[config.mk]
export PLATFORM = ihp-sg13g2
export DESIGN_NAME = shiftreg_param
export DESIGN_NICKNAME = d
export VERILOG_FILES = /design/src/rtl/shiftreg_param.sv
export SDC_FILE = /design/constraint.sdc
export NUM_CORES = 1
export LEC_CHECK = 0
export BUFFER_PORTS_ARGS = -buffer_cell sg13g2_buf_2
export CAP_MARGIN = 10
export CORE_UTILIZATION = 40
export DETAILED_ROUTE_END_ITERATION = 16
export HOLD_SLACK_MARGIN = 0.03
export PLACE_DENSITY = 0.72
export SLEW_MARGIN = 20
export SYNTH_ARGS = -nofsm -noshare
export SYNTH_HDL_FRONTEND = slang
export SYNTH_SLANG_ARGS = --single-unit
export TNS_END_PERCENT = 50
[constraint.sdc]
create_clock -name clk -period 2.1 [get_ports clk]
set_input_delay 0.42 -clock clk [delete_from_list [all_inputs] [get_ports clk]]
set_output_delay 0.42 -clock clk [all_outputs]
set_load 0.005 [all_outputs]
[src/rtl/shiftreg_param.sv]
`default_nettype none
// ============================================================================
// Module   : shiftreg_param
// Purpose  : Parameterised shift/rotate register with a small IDLE/RUN/DONE
//            controller. Single-cycle ops (set, load, clear) complete at the
//            accepting edge. Shift and rotate ops step one bit per clock for
//            'amt' cycles.
// Ports    : clk    - clock, rising-edge active
//            rst    - asynchronous active-high reset
//            start  - begin an operation (accepted in IDLE only)
//            op     - operation code (see c_OP_* below)
//            amt    - shift/rotate step count, 0..WIDTH-1
//            datain - parallel load data
//            sin    - serial fill bit for shift-left, sampled on every step
//            out    - register contents
//            sout   - last bit shifted or rotated out
//            busy   - high while a multi-step operation runs
//            done   - one-cycle completion pulse
// Revision : 1.0 - initial release
// ============================================================================
module shiftreg_param #(
  parameter int WIDTH = 8,
  parameter int AMT_W = 3
) (
  input  logic             clk,
  input  logic             rst,
  input  logic             start,
  input  logic [2:0]       op,
  input  logic [AMT_W-1:0] amt,
  input  logic [WIDTH-1:0] datain,
  input  logic             sin,
  output logic [WIDTH-1:0] out,
  output logic             sout,
  output logic             busy,
  output logic             done
);

  localparam logic [2:0] c_OP_SET  = 3'b000;
  localparam logic [2:0] c_OP_SHL  = 3'b001;
  localparam logic [2:0] c_OP_ROL  = 3'b010;
  localparam logic [2:0] c_OP_SHR  = 3'b011;
  localparam logic [2:0] c_OP_SAR  = 3'b100;
  localparam logic [2:0] c_OP_ROR  = 3'b101;
  localparam logic [2:0] c_OP_LOAD = 3'b110;
  localparam logic [2:0] c_OP_CLR  = 3'b111;

  localparam logic [AMT_W-1:0] c_CNT_ONE = AMT_W'(1);

  typedef enum logic [1:0] {
    S_IDLE = 2'd0,
    S_RUN  = 2'd1,
    S_DONE = 2'd2
  } state_t;

  state_t             state_q;
  logic [WIDTH-1:0]   out_q;
  logic               sout_q;
  logic [2:0]         op_q;
  logic [AMT_W-1:0]   cnt_q;
  logic               busy_q;
  logic               done_q;

  // Result of one single-bit step of the latched op.
  logic [WIDTH-1:0]   step_d;
  logic               step_sout_d;

  always_comb begin
    step_d      = out_q;
    step_sout_d = sout_q;
    case (op_q)
      c_OP_SHL: begin
        step_d      = {out_q[WIDTH-2:0], sin};
        step_sout_d = out_q[WIDTH-1];
      end
      c_OP_ROL: begin
        step_d      = {out_q[WIDTH-2:0], out_q[WIDTH-1]};
        step_sout_d = out_q[WIDTH-1];
      end
      c_OP_SHR: begin
        step_d      = {1'b0, out_q[WIDTH-1:1]};
        step_sout_d = out_q[0];
      end
      c_OP_SAR: begin
        step_d      = {out_q[WIDTH-1], out_q[WIDTH-1:1]};
        step_sout_d = out_q[0];
      end
      c_OP_ROR: begin
        step_d      = {out_q[0], out_q[WIDTH-1:1]};
        step_sout_d = out_q[0];
      end
      default: begin
        step_d      = out_q;
        step_sout_d = sout_q;
      end
    endcase
  end

  // busy/done are registered alongside the state so they are glitch-free.
  always_ff @(posedge clk or posedge rst) begin
    if (rst) begin
      state_q <= S_IDLE;
      out_q   <= '0;
      sout_q  <= 1'b0;
      op_q    <= c_OP_SET;
      cnt_q   <= '0;
      busy_q  <= 1'b0;
      done_q  <= 1'b0;
    end else begin
      case (state_q)
        S_IDLE: begin
          if (start) begin
            case (op)
              c_OP_SET, c_OP_LOAD, c_OP_CLR: begin
                if (op == c_OP_SET) begin
                  out_q <= '1;
                end else if (op == c_OP_LOAD) begin
                  out_q <= datain;
                end else begin
                  out_q <= '0;
                end
                state_q <= S_DONE;
                done_q  <= 1'b1;
                busy_q  <= 1'b0;
              end
              default: begin
                // Latch op/amt so input changes during RUN have no effect.
                op_q    <= op;
                cnt_q   <= amt;
                state_q <= S_RUN;
                busy_q  <= 1'b1;
                done_q  <= 1'b0;
              end
            endcase
          end
        end
        S_RUN: begin
          if (cnt_q != '0) begin
            out_q  <= step_d;
            sout_q <= step_sout_d;
            cnt_q  <= cnt_q - c_CNT_ONE;
          end
          // amt=0 still spends one RUN cycle, then completes unchanged.
          if (cnt_q == '0 || cnt_q == c_CNT_ONE) begin
            state_q <= S_DONE;
            busy_q  <= 1'b0;
            done_q  <= 1'b1;
          end
        end
        S_DONE: begin
          state_q <= S_IDLE;
          done_q  <= 1'b0;
          busy_q  <= 1'b0;
        end
        default: begin
          state_q <= S_IDLE;
          done_q  <= 1'b0;
          busy_q  <= 1'b0;
        end
      endcase
    end
  end

  assign out  = out_q;
  assign sout = sout_q;
  assign busy = busy_q;
  assign done = done_q;

endmodule
`default_nettype wire

==> results.sh, run 1 <==
export IMPL_outcome="completed"
export IMPL_die_area_um2=11900
export IMPL_cts_inserted_buffers=5
export IMPL_fin_crit_sh_pct=62.7
export IMPL_clkTransAtPathRegs_ps=40
export IMPL_synth_area_leaders="dfrbpq_1, mux2_1, a221oi_1"
export IMPL_antenna_cells=0
export IMPL_first_pass_iters=4
export IMPL_synth_cell_types=31
export IMPL_synth_compound_area_share_pct=15.5
export IMPL_clkSinkCount=17
export IMPL_route_detailed_drc=0
export IMPL_numPortBuffers=28
export IMPL_crit_path_end_kind="flip-flop"
export IMPL_viasPerCell=6.16
export IMPL_holdPathEnd="out[2]"
export IMPL_fmax_mhz=760
export IMPL_layout_nets=196
export IMPL_ys_ff_latch=17
export IMPL_root_buffer="buf_4"
export IMPL_skew_ps=8.35
export IMPL_cp_data_required_time_ps=2170
export IMPL_core_um2=5270
export IMPL_clock_latency_ps=190
export IMPL_rsz0062_at_grt="false"
export IMPL_whs_path_depth=1
export IMPL_grt_pass1_vias=1161
export IMPL_muxShareOfSynthArea_pct=10.7
export IMPL_cts_tree="built"
export IMPL_finalHoldViolCount=0
export IMPL_cts_setup_buffers=0
export IMPL_yosys_warnings=1
export IMPL_vdd_drop_max_v=0.00658
export IMPL_drive_gt1_share_pct=20.7
export IMPL_final_antenna_net_count=0
export IMPL_fin_util_pct=48.0
export IMPL_cp_arrival_ps=1390
export IMPL_fp_row_count=19
export IMPL_p_per_area_nw_per_um2=652
export IMPL_synth_xor_area_share_pct=1.32
export IMPL_worstRegToRegCells=6
export IMPL_globalRouteTotalUtil_pct=5.41
export IMPL_vias=1102
export IMPL_crit_path_top_delay_cell="a21oi_2"
export IMPL_slew_headroom_pct=86.5
export IMPL_die_h_um=109
export IMPL_taps=0
export IMPL_max_slew_worst_pin_slew_ps=338
export IMPL_drv_fanout=0
export IMPL_clockBufferDepth=2
export IMPL_r2r_start="state_q[0]"
export IMPL_drv_slew=0
export IMPL_place_gp_congestion=0.482
export IMPL_synth_flop_cell="dfrbpq_1"
export IMPL_r2r_setup_slack_ps=890
export IMPL_period_needed_ps=1320
export IMPL_ios=29
export IMPL_synth_comb_area_leader="simple AND/OR/NAND/NOR gates"
export IMPL_dpl_hpwl_mm=3.54
export IMPL_critical_path_top_delay_family="compound AO/OA/AOI/OAI gates"
export IMPL_netlist_top_cells_count="dfrbpq_1, inv_1, mux2_1"
export IMPL_postCtsResizedCells=0
export IMPL_yosysMostFrequentCell="dfrbpq_1"
export IMPL_placed_cell_area_um2=2440
export IMPL_crit_type="input port to flip-flop"
export IMPL_fill_cells=338
export IMPL_worstPathMaxFanout=8
export IMPL_synth_simple_area_share_pct=26.8
export IMPL_hp_start="out[2]"
export IMPL_drtIter0Drc=189
export IMPL_cellLeakagePower_nw=178
export IMPL_max_cap_violations=0
export IMPL_synth_largest_area_cell="dfrbpq_1"
export IMPL_grt_first_pass_wirelength_mm=7.26
export IMPL_netlist_area_um2=2200
export IMPL_setup_viol=0
export IMPL_totalWireLength_mm=4.44
export IMPL_syn_avg_cell_area_um2=15.9
export IMPL_synth_top_area_share_pct=37.9
export IMPL_synthCells=138
export IMPL_holdBufCountCts=0
export IMPL_antenna_found_initial=0
export IMPL_area_growth_pct=15.0
export IMPL_worstPathBufferInverterCount=2
export IMPL_start_kind="input port"
export IMPL_cp_cell_sequence="buf_2, and2_1, buf_1, o21ai_1, a21oi_2, mux2_1"
export IMPL_rr_endpoint="out[5]"
export IMPL_grt_max_degree=9
export IMPL_die_w_um=109
export IMPL_holdCritPathClass="flip-flop to flip-flop"
export IMPL_synth_nets=156
export IMPL_wl_per_cell_um=24.8
export IMPL_floorplan_initialDensity_pct=41.7
export IMPL_fin_area_um2=2530
export IMPL_synth_seq_area_share_pct=37.9
export IMPL_grt_ovfl_total=0
export IMPL_slowest_delay_ps=210
export IMPL_htreeDepth=2
export IMPL_finalSetupTns_ps=0
-- power breakdown --
group / internal [mW] / switching (mW)
Combinational: 0.377 / 0.339
Clock: 0.0917 / 0.0807
Sequential: 0.655 / 0.105
-- per-stage QoR --
step | hold WS (ps) | power [mW] | setup slack [ps] | std cells
2_1_floorplan | 307 | 1.29 | 920 | 138
3_3_place_gp | 311 | 1.45 | 648 | 171
3_5_place_dp | 325 | 1.48 | 597 | 171
4_1_cts | 337 | 1.66 | 796 | 179
5_1_grt | 355 | 1.77 | 679 | 179
6_report | 335 | 1.65 | 784 | 179
-- flip-flops by register name (all words and copies together) (netlist names) --
| name | flops |
|---|---|
| op_q | 3 |
| cnt_q | 3 |
| state_q | 2 |
| out | 8 |
| sout | 1 |
-- layout by cell type (no fill, tap or decap), drive strengths merged, types with 3 or more instances in the layout --
master  instances
dfrbpq         17
or3             3
buf            45
nand2           7
nand3b          9
mux2           13
a21o            3
a21oi           8
nor3            3
and2            4
nor2b           7
and4            6
nor2            6
inv            16
o21ai           8
nand4           3
nand2b          3
a221oi          9
-- how the worst max path moves through the flow --
stage | cells past startpoint | from | to
3_3_place_gp | 6 | op[2] | out[4]
5_1_grt | 6 | op[2] | out[1]
6_report | 6 | op[2] | out[3]
3_5_place_dp | 6 | op[2] | out[3]
4_1_cts | 6 | op[2] | out[3]
2_1_floorplan | 5 | op[2] | out[5]
-- metal layers --
layer   vias up  wire length, um  track usage [%]
Metal1      596                -                -
Metal2      479             2600             15.7
Metal3       27             1710             7.13
Metal5        -                0                0
Metal4        0              123                0
-- cell families (layout without fill, tap and decap cells) --
| family | Yosys count | count (layout) |
|---|---|---|
| AOI/OAI and AO/OA | 30 | 30 |
| and+or+nand+nor | 56 | 56 |
| muxes | 13 | 13 |
| buffers and inverters | 20 | 61 |
| xor gates and xnor gates | 2 | 2 |
| DFF | 17 | 17 |
-- final cells by class --
| cell class | count | area, um2 | share of cell area [%] |
|---|---|---|---|
| sequential | 17 | 833 | 32.9 |
| clock buffer | 5 | 72.6 | 2.87 |
| timing repair buffer | 40 | 341 | 13.5 |
| clock inverter | 3 | 16.3 | 0.646 |
| multi-input combinational | 101 | 1200 | 47.3 |
| inverter | 13 | 70.8 | 2.80 |
No activity file was read; power rests on OpenSTA's default activity.
==> inputs of run 2 (changes only) <==
--- a/config.mk
+++ b/config.mk
@@ -10,7 +10,7 @@
 export CORE_UTILIZATION = 40
 export DETAILED_ROUTE_END_ITERATION = 16
 export HOLD_SLACK_MARGIN = 0.03
-export PLACE_DENSITY = 0.72
+export PLACE_DENSITY = 0.74
 export SLEW_MARGIN = 20
 export SYNTH_ARGS = -nofsm -noshare
 export SYNTH_HDL_FRONTEND = slang
==> constraint.sdc (replaced) <==
create_clock -name clk -period 1.2 [get_ports clk]
set_input_delay 0.24 -clock clk [delete_from_list [all_inputs] [get_ports clk]]
set_output_delay 0.24 -clock clk [all_outputs]
set_load 0.005 [all_outputs]
==> results.sh, run 2 (synthesis results as in run 1) <==
export IMPL_outcome="completed"
export IMPL_root_buffer="buf_4"
export IMPL_cts_inserted_buffers=5
export IMPL_drv_slew=0
export IMPL_die_h_um=109
export IMPL_worstRegToRegCells=5
export IMPL_fp_row_count=19
export IMPL_wl_metal3_mm=1.86
export IMPL_metal2Wirelength_mm=2.56
export IMPL_viasPerCell=6.70
export IMPL_fin_crit_sh_pct=91.5
export IMPL_period_needed_ps=1100
export IMPL_route_detailed_drc=0
export IMPL_setup_viol=0
export IMPL_mostFrequentLayoutCells="buf_2, dfrbpq_1, inv_1"
export IMPL_totalWireLength_mm=4.84
export IMPL_wl_per_cell_um=26.4
export IMPL_taps=0
export IMPL_r2r_start="cnt_q[1]"
export IMPL_fin_util_pct=49.0
export IMPL_clkTransAtPathRegs_ps=40
export IMPL_crit_type="flip-flop to flip-flop"
export IMPL_antenna_found_initial=0
export IMPL_max_slew_worst_pin_slew_ps=338
export IMPL_dpl_hpwl_mm=3.75
export IMPL_clkSinkCount=17
export IMPL_final_antenna_net_count=0
export IMPL_grt_util_metal2_pct=17.4
export IMPL_cellLeakagePower_nw=178
export IMPL_vias=1226
export IMPL_clockBufferDepth=2
export IMPL_vdd_drop_max_v=0.00701
export IMPL_p_per_area_nw_per_um2=1160
export IMPL_grtUsagemetal3_pct=7.55
export IMPL_busiest_layer="Metal2"
export IMPL_drive_gt1_share_pct=23.0
export IMPL_first_pass_iters=4
export IMPL_die_w_um=109
export IMPL_place_gp_congestion=0.488
export IMPL_placed_cell_area_um2=2460
export IMPL_holdBufCountCts=0
export IMPL_largest_reg_flops=8
export IMPL_cts_tree="built"
export IMPL_grt_ovfl_total=0
export IMPL_start_kind="flip-flop"
export IMPL_clock_latency_ps=180
export IMPL_crit_path_end_kind="flip-flop"
export IMPL_globalRouteTotalUtil_pct=5.89
export IMPL_drtIter0Drc=145
export IMPL_floorplan_initialDensity_pct=41.7
export IMPL_skew_ps=3.82
export IMPL_r2r_setup_slack_ps=100
export IMPL_area_growth_pct=17.6
export IMPL_startpoint="cnt_q[1]"
export IMPL_max_cap_violations=0
export IMPL_layout_nets=200
export IMPL_use_metal4_pct=0
export IMPL_drv_fanout=0
export IMPL_grt_pass1_vias=1209
export IMPL_core_um2=5270
export IMPL_final_common_cell="buf_2"
export IMPL_slew_headroom_pct=86.5
export IMPL_numPortBuffers=28
export IMPL_grt_first_pass_wirelength_mm=7.94
export IMPL_holdCritPathClass="input port to async pin"
export IMPL_finalSetupTns_ps=0
export IMPL_antenna_cells=0
export IMPL_rr_endpoint="out[3]"
export IMPL_finalHoldViolCount=0
export IMPL_cp_arrival_ps=1160
export IMPL_metal4_wirelength_um=413
export IMPL_fin_area_um2=2590
export IMPL_worstPathMaxFanout=6
export IMPL_cp_data_required_time_ps=1270
export IMPL_die_area_um2=11900
export IMPL_crit_path_end="out[3]"
export IMPL_rsz0062_at_grt="false"
export IMPL_ios=29
export IMPL_grt_max_degree=9
export IMPL_htreeDepth=2
export IMPL_fmax_mhz=911
==> run 2: changes by cell type in the layout (fill, tap and decap cells not counted), sizes merged <==
cell | before | now
buf | 45 | 49
==> run 2: metal layers <==
layer,vias up,part of all wire [%]
Metal5,-,0
Metal4,0,8.5
Metal3,72,38
Metal2,550,53
Metal1,604,-
==> run 2: worst max-delay path, stage by stage (launching register included) <==
cell and delay, ps:
dfrbpq_1 250, or3_1 150, nand4_1 190, a21oi_2 120
buf_8 100, mux2_1 170
==> run 2: how the worst min path moves through the flow <==
| stage | to | slack, ps | start | cells after the start |
|---|---|---|---|---|
| floorplan | sout | 310 | sout | 1 |
| global placement | sout | 310 | sout | 1 |
| detailed placement | sout | 310 | sout | 1 |
| CTS | op_q[1] | 270 | op[1] | 2 |
| global route | op_q[1] | 270 | op[1] | 2 |
| finish | out[1] | 280 | rst | 2 |
==> run 2: area by class of cell <==
class                      count  area (um2)
clock inverter                 3        16.3
multi-input combinational    101        1200
clock buffer                   5        72.6
fill                         327        2690
sequential                    17         833
inverter                      13        70.8
timing repair buffer          44         392
==> run 2: timing repair <==
action | CTS | global route
gates resized for setup | 0 | 3
endpoints found under the setup margin | 0 | 6
endpoints found under the hold margin | 0 | 0
setup buffers | 0 | 1
==> run 2: through the flow <==
step | instances | worst slack [ps] | hold slack (ps) | total power, mW
after floorplan | 138 | 200 | 307 | 2.27
after global placement | 174 | 110 | 310 | 2.55
after detailed placement | 174 | 78.4 | 310 | 2.61
after CTS | 182 | 40.7 | 274 | 2.92
after global routing | 183 | 18.6 | 267 | 3.21
final | 183 | 102 | 279 | 2.99
==> run 2: report_power, final <==
group	switching, mW	internal, mW	total (mW)
sequential	0.177	1.15	1.32
combinational	0.649	0.713	1.36
clock	0.144	0.161	0.305
total	0.970	2.02	2.99
==> inputs of run 3 (changes only) <==
--- a/config.mk
+++ b/config.mk
@@ -7,6 +7,7 @@
 export LEC_CHECK = 0
 export BUFFER_PORTS_ARGS = -buffer_cell sg13g2_buf_2
 export CAP_MARGIN = 10
+export CORE_MARGIN = 17
 export CORE_UTILIZATION = 40
 export DETAILED_ROUTE_END_ITERATION = 16
 export HOLD_SLACK_MARGIN = 0.03
==> results.sh, run 3 (synthesis results as in run 1) <==
export IMPL_outcome="completed"
export IMPL_holdBufCountCts=0
export IMPL_grt_pass1_vias=1198
export IMPL_finalSetupTns_ps=0
export IMPL_crit_path_top_delay_cell="dfrbpq_1"
export IMPL_worstPathMaxFanout=6
export IMPL_cp_arrival_ps=1180
export IMPL_setup_viol=0
export IMPL_final_antenna_net_count=0
export IMPL_grt_ovfl_total=0
export IMPL_worstRegToRegCells=4
export IMPL_p_sw_share_pct=31.8
export IMPL_place_gp_congestion=0.486
export IMPL_antenna_cells=0
export IMPL_totalWireLength_mm=4.53
export IMPL_vias=1134
export IMPL_rr_endpoint="out[3]"
export IMPL_cts_inserted_buffers=5
export IMPL_layout_nets=200
export IMPL_cp_cell_sequence="or3_1, nand4_1, a21oi_2, mux2_1"
export IMPL_numPortBuffers=28
export IMPL_postCtsResizedCells=0
export IMPL_antenna_found_initial=0
export IMPL_power_frac_comb_pct=44.5
export IMPL_dpl_hpwl_mm=3.55
export IMPL_finalHoldViolCount=0
export IMPL_drive_gt1_share_pct=20.8
export IMPL_die_w_um=108
export IMPL_area_growth_pct=16.4
export IMPL_clkSinkCount=17
export IMPL_fin_ws_ps=86.9
export IMPL_r2r_start="cnt_q[0]"
export IMPL_vdd_drop_max_v=0.0128
export IMPL_slew_headroom_pct=85.6
export IMPL_clockBufferDepth=2
export IMPL_core_um2=5270
export IMPL_p_per_area_nw_per_um2=1130
export IMPL_fmax_mhz=898
export IMPL_hp_start="op[0]"
export IMPL_pre_cts_slack_ps=89.5
export IMPL_htreeDepth=2
export IMPL_floorplan_initialDensity_pct=41.7
export IMPL_grt_first_pass_wirelength_mm=7.56
export IMPL_globalRouteTotalUtil_pct=5.74
export IMPL_start_kind="flip-flop"
export IMPL_fin_crit_sh_pct=92.8
export IMPL_whs_path_depth=2
export IMPL_drv_fanout=0
export IMPL_clkTransAtPathRegs_ps=40
export IMPL_rsz0062_at_grt="false"
export IMPL_p_seq_share_pct=45.2
export IMPL_route_detailed_drc=0
export IMPL_crit_type="flip-flop to flip-flop"
export IMPL_first_pass_iters=4
export IMPL_switchingPower_uw=925
export IMPL_max_cap_violations=0
export IMPL_cp_data_required_time_ps=1270
export IMPL_root_buffer="buf_4"
export IMPL_cts_tree="built"
export IMPL_clock_power_share_pct=10.3
export IMPL_clock_latency_ps=190
export IMPL_period_needed_ps=1110
export IMPL_drtIter0Drc=130
export IMPL_r2r_setup_slack_ps=90
export IMPL_final_common_cell="buf_2"
export IMPL_grt_max_degree=9
export IMPL_fp_row_count=19
export IMPL_die_area_um2=11700
export IMPL_holdCritPathClass="input port to flip-flop"
export IMPL_cts_setup_buffers=0
export IMPL_largest_reg_flops=8
export IMPL_crit_path_end_kind="flip-flop"
export IMPL_cellLeakagePower_nw=183
export IMPL_viasPerCell=6.20
export IMPL_mostFrequentLayoutCells="buf_2, dfrbpq_1, inv_1"
export IMPL_holdPathEnd="op_q[0]"
export IMPL_p_int_mw=1.98
export IMPL_wl_per_cell_um=24.7
export IMPL_drv_slew=0
export IMPL_ios=29
export IMPL_max_slew_worst_pin_slew_ps=361
export IMPL_slowest_delay_ps=240
export IMPL_skew_ps=6.99
export IMPL_taps=0
export IMPL_die_h_um=108
-- run 3: worst max path at each step --
stage	start	to	slack [ps]	cells past startpoint
after global placement	op[2]	out[0]	110	6
after global routing	cnt_q[0]	out[5]	6	4
final	cnt_q[0]	out[3]	90	4
after floorplan	op[2]	out[5]	200	5
after CTS	cnt_q[0]	out[3]	90	4
after detailed placement	op[2]	out[0]	90	6
-- run 3: critical path, delay by kind of cell, from the launching register on --
| family | cells | cell delay, ps |
|---|---|---|
| multiplexers | 1 | 210 |
| flip-flops | 1 | 240 |
| AND/OR/NAND/NOR | 2 | 310 |
| AO/OA/AOI/OAI | 1 | 240 |
-- run 3: cell type report --
class                      instances  area (um2)
fill                             307        2710
multi-input combinational        101        1200
sequential                        17         833
timing repair buffer              44         372
clock buffer                       5        72.6
inverter                          13        70.8
clock inverter                     3        16.3
-- run 3: layer usage --
| layer | vias to the layer above | wire length (um) | track usage, % |
|---|---|---|---|
| Metal5 | - | 0 | 0 |
| Metal4 | 0 | 85 | 0 |
| Metal3 | 22 | 1690 | 7.58 |
| Metal2 | 510 | 2750 | 16.6 |
| Metal1 | 602 | - | - |
-- run 3: power groups by stage --
| stage | sequential (mW) | combinational [mW] | clock, mW |
|---|---|---|---|
| floorplan | 1.28 | 0.984 | 0 |
| global placement | 1.31 | 1.24 | 0 |
| detailed placement | 1.32 | 1.28 | 0 |
| CTS | 1.31 | 1.28 | 0.311 |
| global route | 1.34 | 1.44 | 0.336 |
| finish | 1.31 | 1.29 | 0.300 |
-- run 3: per-stage QoR --
step / power (mW) / utilization [%] / hold slack (ps) / instance area [um2] / instances
after floorplan: 2.27 / - / 307 / 2200 / 138
after global placement: 2.55 / 46.9 / 310 / 2470 / 175
after detailed placement: 2.60 / 46.9 / 310 / 2470 / 175
after CTS: 2.91 / 48.5 / 269 / 2560 / 183
after global routing: 3.12 / 48.5 / 264 / 2560 / 183
final: 2.90 / 48.5 / 277 / 2560 / 183
